--- config.mk ---
export PLATFORM = asap7
export DESIGN_NAME = div_restoring_seq
export DESIGN_NICKNAME = d
export VERILOG_FILES = /design/src/rtl/div_restoring_seq.sv
export SDC_FILE = /design/constraint.sdc
export NUM_CORES = 1
export LEC_CHECK = 0
export BUFFER_PORTS_ARGS = -buffer_cell BUFx2_ASAP7_75t_R
export CAP_MARGIN = 15
export CELL_PAD_IN_SITES_DETAIL_PLACEMENT = 1
export CELL_PAD_IN_SITES_GLOBAL_PLACEMENT = 1
export CORE_MARGIN = 1
export CORE_UTILIZATION = 42
export CORNER = WC
export CTS_BUF_LIST = BUFx4_ASAP7_75t_R BUFx8_ASAP7_75t_R
export DETAILED_ROUTE_END_ITERATION = 8
export GPL_ROUTABILITY_DRIVEN = 1
export HOLD_SLACK_MARGIN = 8.0
export MAX_ROUTING_LAYER = M5
export PLACE_DENSITY = 0.89
export SLEW_MARGIN = 20
export SYNTH_ARGS = -nofsm -noshare
export SYNTH_HDL_FRONTEND = slang
export SYNTH_SLANG_ARGS = --single-unit
--- constraint.sdc ---
# times in ps, capacitances in fF
create_clock -name clk -period 450 [get_ports clk]
set_clock_uncertainty 20 [all_clocks]
set_input_delay 22.5 -clock clk [delete_from_list [all_inputs] [get_ports clk]]
set_output_delay 22.5 -clock clk [all_outputs]
set_load 2 [all_outputs]
--- src/rtl/div_restoring_seq.sv ---
// ============================================================================
// Module   : div_restoring_seq
// Purpose  : Multi-cycle restoring divider. One shift/subtract/restore step
//            per clock produces Q = A / B and R = A mod B. The subtract uses
//            the A + ~B + 1 form and takes borrow as the inverted carry-out.
//            A start/done handshake launches an operation and reports its
//            result.
// Ports    : clk    - rising-edge clock
//            rst_n  - synchronous active-low reset
//            start  - request pulse; A and B are sampled on the same edge
//            A, B   - dividend, divisor (WIDTH bits)
//            busy   - high while the iteration is running
//            done   - one-cycle pulse; Q/R/dz/ovf are valid from then on
//            Q, R   - quotient, remainder
//            dz     - divide-by-zero flag of the last operation
//            ovf    - signed overflow flag (always 0 in the unsigned build)
// Options  : DIV_SIGNED_EN - when defined, A and B are two's complement and
//            the result follows truncating division (R takes the sign of A).
// Revision : 1.0 - initial release
// ============================================================================
`default_nettype none

module div_restoring_seq #(
  parameter int WIDTH = 4
) (
  input  logic             clk,
  input  logic             rst_n,
  input  logic             start,
  input  logic [WIDTH-1:0] A,
  input  logic [WIDTH-1:0] B,
  output logic             busy,
  output logic             done,
  output logic [WIDTH-1:0] Q,
  output logic [WIDTH-1:0] R,
  output logic             dz,
  output logic             ovf
);

  localparam int CW = $clog2(WIDTH + 1);

  localparam logic [1:0] c_IDLE = 2'd0;
  localparam logic [1:0] c_RUN  = 2'd1;
  localparam logic [1:0] c_DONE = 2'd2;

  localparam logic [WIDTH-1:0] c_one      = {{(WIDTH-1){1'b0}}, 1'b1};
  localparam logic [CW-1:0]    c_cnt_one  = {{(CW-1){1'b0}}, 1'b1};
  localparam logic [CW-1:0]    c_cnt_init = CW'(WIDTH);

  logic [1:0]       r_state;
  logic [CW-1:0]    r_cnt;
  // The top remainder bit is never needed before a shift: after j < WIDTH
  // steps the partial remainder is below 2**j, so it always fits WIDTH-1 bits.
  logic [WIDTH-2:0] r_rem;
  logic [WIDTH-1:0] r_shreg;     // dividend bits out at the top, quotient in
  logic [WIDTH-1:0] r_b;         // divisor magnitude
  logic             r_neg_q;     // negate quotient at the final load
  logic             r_neg_r;     // negate remainder at the final load
  logic             r_ovf_pend;  // most-negative / -1 detected at start

  // Operand conditioning: magnitudes plus the sign fix-up decisions.
  logic [WIDTH-1:0] w_a_mag;
  logic [WIDTH-1:0] w_b_mag;
  logic             w_neg_q;
  logic             w_neg_r;
  logic             w_ovf_case;

`ifdef DIV_SIGNED_EN
  assign w_a_mag    = A[WIDTH-1] ? (~A + c_one) : A;
  assign w_b_mag    = B[WIDTH-1] ? (~B + c_one) : B;
  assign w_neg_q    = A[WIDTH-1] ^ B[WIDTH-1];
  assign w_neg_r    = A[WIDTH-1];
  assign w_ovf_case = (A == {1'b1, {(WIDTH-1){1'b0}}}) && (B == {WIDTH{1'b1}});
`else
  assign w_a_mag    = A;
  assign w_b_mag    = B;
  assign w_neg_q    = 1'b0;
  assign w_neg_r    = 1'b0;
  assign w_ovf_case = 1'b0;
`endif

  // One iteration step: shift the next dividend bit in, trial-subtract B.
  logic [WIDTH-1:0] w_shift;
  logic [WIDTH:0]   w_add;
  logic             w_borrow;
  logic [WIDTH-1:0] w_next_rem;
  logic [WIDTH-1:0] w_q_raw;
  logic [WIDTH-1:0] w_q_out;
  logic [WIDTH-1:0] w_r_out;

  assign w_shift    = {r_rem, r_shreg[WIDTH-1]};
  assign w_add      = {1'b0, w_shift} + {1'b0, ~r_b} + {{WIDTH{1'b0}}, 1'b1};
  assign w_borrow   = ~w_add[WIDTH];
  assign w_next_rem = w_borrow ? w_shift : w_add[WIDTH-1:0];
  assign w_q_raw    = {r_shreg[WIDTH-2:0], ~w_borrow};

  // Sign fix-up folded into the final load so latency matches unsigned.
  assign w_q_out = r_neg_q ? (~w_q_raw + c_one) : w_q_raw;
  assign w_r_out = r_neg_r ? (~w_next_rem + c_one) : w_next_rem;

  always_ff @(posedge clk) begin
    if (!rst_n) begin
      r_state    <= c_IDLE;
      r_cnt      <= '0;
      r_rem      <= '0;
      r_shreg    <= '0;
      r_b        <= '0;
      r_neg_q    <= 1'b0;
      r_neg_r    <= 1'b0;
      r_ovf_pend <= 1'b0;
      busy       <= 1'b0;
      done       <= 1'b0;
      Q          <= '0;
      R          <= '0;
      dz         <= 1'b0;
      ovf        <= 1'b0;
    end else begin
      case (r_state)
        c_RUN: begin
          // start is ignored here; operands are not re-sampled.
          r_rem   <= w_next_rem[WIDTH-2:0];
          r_shreg <= w_q_raw;
          r_cnt   <= r_cnt - c_cnt_one;
          if (r_cnt == c_cnt_one) begin
            Q       <= w_q_out;
            R       <= w_r_out;
            ovf     <= r_ovf_pend;
            busy    <= 1'b0;
            done    <= 1'b1;
            r_state <= c_DONE;
          end
        end

        default: begin
          // IDLE and DONE both accept a new request; DONE lasts one cycle.
          done <= 1'b0;
          if (r_state == c_DONE) begin
            r_state <= c_IDLE;
          end
          if (start) begin
            dz         <= 1'b0;
            ovf        <= 1'b0;
            r_b        <= w_b_mag;
            r_neg_q    <= w_neg_q;
            r_neg_r    <= w_neg_r;
            r_ovf_pend <= w_ovf_case;
            if (B == '0) begin
              Q       <= {WIDTH{1'b1}};
              R       <= A;
              dz      <= 1'b1;
              done    <= 1'b1;
              r_state <= c_DONE;
            end else begin
              r_cnt   <= c_cnt_init;
              r_rem   <= '0;
              r_shreg <= w_a_mag;
              busy    <= 1'b1;
              r_state <= c_RUN;
            end
          end
        end
      endcase
    end
  end

endmodule

`default_nettype wire

==> impl_metrics.toml, run 1 <==
[timing]
fmax_ghz = 2.248
fin_crit_ps = 444.9
maxSlewHeadroom_pct = 49.07
rsz0062_at_grt = "yes"
holdWs_ps = 13.57
setup_viol = 0
hold_viol_final = 0
tightest_slew_ps = 163.0
fin_crit_sh_pct = 98.87
finalMaxSlewViolations = 0

[clocking]
cts_max_level = 1
clk_latency_ps = 79
clkSinkCount = 27
cts.repair.resized = 0
cts_tree = "built"
clkTransAtPathRegs_ps = 40
clockBufferDepth = 2
cts-buffers-inserted = 3
root_buffer = "BUFx4"

[die]
rows = 26
fp.dieW_um = 9.268
io_pins = 23
dieHeight_um = 9.268
core_um2 = 50.80
initial_core_util_pct = 43.69
dieArea_um2 = 85.90

[setup_path]
crit_path_top_delay_cell = "DFFHQNx1"
worstPathRequired_ps = 491
cp-startpoint = "r_shreg[3]$_SDFFE_PN0P_"
path_delay_family = "adder cells"
worstPathArrival_ps = 486
path_cells = "INVx2 > NOR2x1 > FAx1 > INVx1 > MAJx2 > OR4x1 > NOR3x1 > OA31x2"
worst-path-stages = 8
critPathBufInv = 2
critPathMaxFanout = 5
critPathLaunchType = "flip-flop"
rr_startpoint = "r_shreg[3]$_SDFFE_PN0P_"
cp-end-kind = "flip-flop"
cpPeakStageDelay_ps = 92
r2r_cells = 8
path_class = "reg2reg"

[finish]
layout-drive-gt1-share_pct = 40.45
area_growth_pct = 18.86
diodes = 0
fin_area_um2 = 26.38
final_nets = 233

[synth]
yosysWarnings = 1
syn_inst = 182
synth.avg_cell_area_um2 = 0.1219
yosysTopAreaCellShare_pct = 35.48
ys_seq_area_share_pct = 35.48
synth_top_area_cell = "DFFHQNx1"
synthTopCellsByCount = "INVx1 (29), DFFHQNx1 (27), AO21x1 (19)"
synth.distinct_cells = 33
synth_seq_cells = 27
synth.area.top_cells = "DFFHQNx1 (35%), AO21x1 (7.5%), OA211x2 (6.3%)"
synth_ff_type = "DFFHQNx1"
synthArstFlopShare_pct = 0
yosysMostFrequentCell = "INVx1"
synth_nets = 194
syn-cell-area_um2 = 22.19

[min_path]
hold_depth = 4
hold_path_startpoint = "start"
hp-class = "in2reg"

[power_and_ir_drop]
powerDensity_nw_per_um2 = 4939
p_leak_nw = 304.9
p_switching_w = 0.00003916
clkPwrFrac_pct = 20.3
p_sw_share_pct = 30.06
irDropWorstVdd_mv = 1.186
internal_power_w = 0.00009080
seq_power_share_pct = 50.4
combPwrFrac_pct = 29.3

[status]
status = "finished clean"

[route]
drc = 0
drt_wl_total_um = 464
dr.pass1.iters = 3
antenna_left = 0
drtIter0Drc = 28
viasPerCell = 6.169
wl_per_cell_um = 1.706
vias = 1678

[place]
portBuffers = 21
dpl_cell_area_um2 = 24.55
gp_congestion = 0.5298
dp_hpwl_um = 340.3

[run]
drv_cap = 0

[global_route]
gr-total-overflow = 0
grt_first_pass_wirelength_um = 755
grt_max_degree = 16
grt_pass1_vias = 1613
grt.total_usage_pct = 8.939
-- worst register-to-register path, stage delays in order, from the launching register on --
cell,delay [ps]
DFFHQNx1,92
INVx2,20
NOR2x1,24
FAx1,60
INVx1,26
MAJx2,55
OR4x1,66
NOR3x1,25
OA31x2,41
-- per-layer routing --
| metal | vias to the layer above | GRT usage [%] | wire length (µm) |
|---|---|---|---|
| M1 | 690 | - | - |
| M3 | 79 | 14.23 | 233 |
| M2 | 898 | 15.56 | 183 |
| M6 | 0 | - | 0 |
| M5 | 0 | 1.085 | 7 |
| M7 | - | - | 0 |
| M4 | 11 | 2.266 | 39 |
-- cell families (layout without fill, tap and decap cells) --
kind of cell / count (synthesis) / in the layout / synth area share [%]
other: 1 / 1 / 0.1971
adder cells (fa/ha/maj): 3 / 3 / 2.102
flip-flops: 27 / 27 / 35.48
AO/OA/AOI/OAI: 55 / 55 / 28.78
buffers and inverters: 46 / 84 / 12.35
AND/OR/NAND/NOR: 49 / 49 / 20.37
XOR/XNOR: 1 / 1 / 0.7227
-- cell usage in the layout (no fill, tap or decap), types with 3 or more instances in the layout --
master	instances
OA21x2	5
OA211x2	12
INVx1	28
AOI211x1	5
BUFx4	3
DFFHQNx1	27
AND3x1	11
INVx2	4
NAND2x1	13
NOR2x1	3
AND2x2	7
BUFx2	48
AO221x1	3
AO21x1	19
OR3x1	6
AOI21x1	4
-- repair_timing --
action,CTS,global route
endpoints found under the setup margin,0,3
endpoints found under the hold margin,18,0
setup buffers,0,1
hold buffers,18,0
-- area by class of cell --
type | instances | area [µm²]
Inverter | 31 | 1.400
Clock buffer | 3 | 0.3062
Sequential cell | 27 | 7.873
Multi-Input combinational cell | 108 | 11.53
Clock inverter | 1 | 0.05832
Fill cell | 362 | 24.42
Tap cell | 52 | 1.516
Timing Repair Buffer | 49 | 3.645
Tie cell | 1 | 0.04374
-- path summary, 6_finish.rpt --
| check | to | slack (ps) |
|---|---|---|
| hold reg to reg | Q[1]$_SDFFE_PN0P_ | 57 |
| setup reg to reg | R[3]$_SDFFE_PN0P_ | 5 |
| setup / recovery | R[3]$_SDFFE_PN0P_ | 5 |
| hold / removal | r_state[0]$_SDFFE_PN0P_ | 14 |
-- through the flow --
stage	TNS (ps)	cells	utilization [%]	setup slack [ps]	power, W
3_5_place_dp	0	249	48.34	3.783	0.0001028
5_1_grt	-20.11	272	51.92	-6.498	0.0001341
2_1_floorplan	-22.54	182	-	-20.67	0.00009690
4_1_cts	0	271	51.64	2.090	0.0001293
3_3_place_gp	0	249	48.34	11.79	0.0001022
6_report	0	272	51.92	5.066	0.0001303
-- flip-flops by register name, indices dropped and copies added, names as in the netlist --
name     cells
busy         1
r_cnt        3
r_state      2
done         1
R            4
r_b          4
Q            4
dz           1
r_rem        3
r_shreg      4
-- power groups by stage --
stage	combinational, W	clock (W)	sequential, W
2_1_floorplan	0.0000292	0	0.0000677
3_3_place_gp	0.0000342	0	0.0000679
3_5_place_dp	0.0000348	0	0.0000680
4_1_cts	0.0000370	0.0000266	0.0000657
5_1_grt	0.0000402	0.0000279	0.0000660
6_report	0.0000382	0.0000264	0.0000657
Power figures use the tool's default switching activity.
==> inputs of run 2 (changes only) <==
- SETUP_SLACK_MARGIN: not set -> 20.0
==> impl_metrics.toml, run 2 (same netlist as run 1, synthesis figures left out) <==
[global_route]
grt.total_usage_pct = 8.936
grt_first_pass_wirelength_um = 755
gr-total-overflow = 0
grt_pass1_vias = 1627
grt_max_degree = 16

[timing]
setup_viol = 0
rsz0062_at_grt = "yes"
fin_crit_sh_pct = 97.69
worst_slack_ps = 10.41
maxSlewHeadroom_pct = 48.83
fmax_ghz = 2.275
hold_viol_final = 0
finalMaxSlewViolations = 0
fin_setup_tns_ps = 0
tightest_slew_ps = 163.8
fin_crit_ps = 439.6

[finish]
fin_cells = 274
final_nets = 235
layout_commonest_cell = "BUFx2"
final.fill_count = 378
area_growth_pct = 19.45
layout-drive-gt1-share_pct = 40.99
layout_common_cells = "BUFx2 (50), INVx1 (28), DFFHQNx1 (27)"
diodes = 0

[die]
core_um2 = 50.80
fp.dieW_um = 9.268
rows = 26
io_pins = 23
dieHeight_um = 9.268
dieArea_um2 = 85.90
initial_core_util_pct = 43.69

[power_and_ir_drop]
p_leak_nw = 306.7
irDropWorstVdd_mv = 1.551
powerDensity_nw_per_um2 = 4988
finalPower_w = 0.0001322

[clocking]
clkTransAtPathRegs_ps = 42
root_buffer = "BUFx4"
clockBufferDepth = 2
clkSinkCount = 27
cts_max_level = 1
cts-buffers-inserted = 3
clk_latency_ps = 78
cts_tree = "built"

[route]
drtIter0Drc = 14
drc = 0
vias = 1664
wl_m3_um = 223
drt_wl_total_um = 464
wl_per_cell_um = 1.693
viasPerCell = 6.073
highest_layer = "M5"
drt-m2-wl_um = 188
route.m4.wl_um = 42
antenna_left = 0
dr.pass1.iters = 4

[setup_path]
crit_path_top_delay_cell = "DFFHQNx1"
worstPathRequired_ps = 490
critPathBufInv = 2
cpPeakStageDelay_ps = 93
cp-end-kind = "flip-flop"
critPathMaxFanout = 6
worstPathArrival_ps = 480
path_class = "reg2reg"
path_cells = "INVx2 > NOR2x1 > FAx1 > INVx1 > MAJx2 > OR4x1 > NOR3x1 > OA31x2"
path_delay_family = "simple AND/OR/NAND/NOR gates"
critPathLaunchType = "flip-flop"

[run]
drv_cap = 0

[min_path]
hp-class = "in2reg"

[place]
portBuffers = 21
dp_hpwl_um = 338.3
placed_cells = 249
gp_congestion = 0.5234
pre_cts_slack_ps = 4.582

[status]
status = "finished clean"
[run 2: changes by cell type in the layout (fill, tap and decap cells not counted), sizes merged]
cell,before,now
INV,32,31
BUF,52,55
[run 2: power by group]
part            total, W  internal, W  leakage (nW)  switching [W]
clock network  0.0000286    0.0000126          6.60      0.0000160
logic          0.0000382    0.0000190           227      0.0000190
registers      0.0000655    0.0000618          73.3     0.00000356
[run 2: what timing repair did]
action	in CTS	in global routing
gates resized for setup	0	1
pin swaps	3	4
hold buffers	18	0
setup buffers	2	1
gates cloned	0	0
endpoints found under the setup margin	6	8
endpoints found under the hold margin	18	0
[run 2: through the flow]
step / area (µm²) / hold WS [ps] / utilization (%)
floorplan: 22.22 / 34.02 / -
global placement: 24.55 / 57.51 / 48.34
detailed placement: 24.55 / 57.89 / 48.34
CTS: 26.42 / 9.258 / 52.01
global route: 26.51 / 10.99 / 52.18
finish: 26.51 / 9.879 / 52.18
[run 2: cell type report]
type | count | area, µm² | area share [%]
timing repair buffer | 51 | 3.732 | 14.08
clock buffer | 4 | 0.4082 | 1.540
inverter | 31 | 1.400 | 5.281
multi-input combinational | 108 | 11.53 | 43.51
sequential | 27 | 7.873 | 29.70
tap | 52 | 1.516 | 5.721
tie | 1 | 0.04374 | 0.1650
[run 2: tightest hold or removal path: stages]
cell    delay (ps)
BUFx2           23
BUFx2           32
AO21x1          32
AND4x1          24
[run 2: worst paths after layout]
check | from | end | slack (ps) | depth (start not counted)
max | r_shreg[3]$_SDFFE_PN0P_ | R[3]$_SDFFE_PN0P_ | 10 | 8
min reg2reg | Q[2]$_SDFFE_PN0P_ | Q[2]$_SDFFE_PN0P_ | 58 | 1
min | start | r_state[0]$_SDFFE_PN0P_ | 10 | 4
max reg2reg | r_shreg[3]$_SDFFE_PN0P_ | R[3]$_SDFFE_PN0P_ | 10 | 8
[run 2: layer usage]
metal	GRT usage, %	vias to the layer above
M7	-	-
M6	-	0
M5	1.430	0
M4	1.983	12
M3	13.76	76
M2	16.04	882
M1	-	694
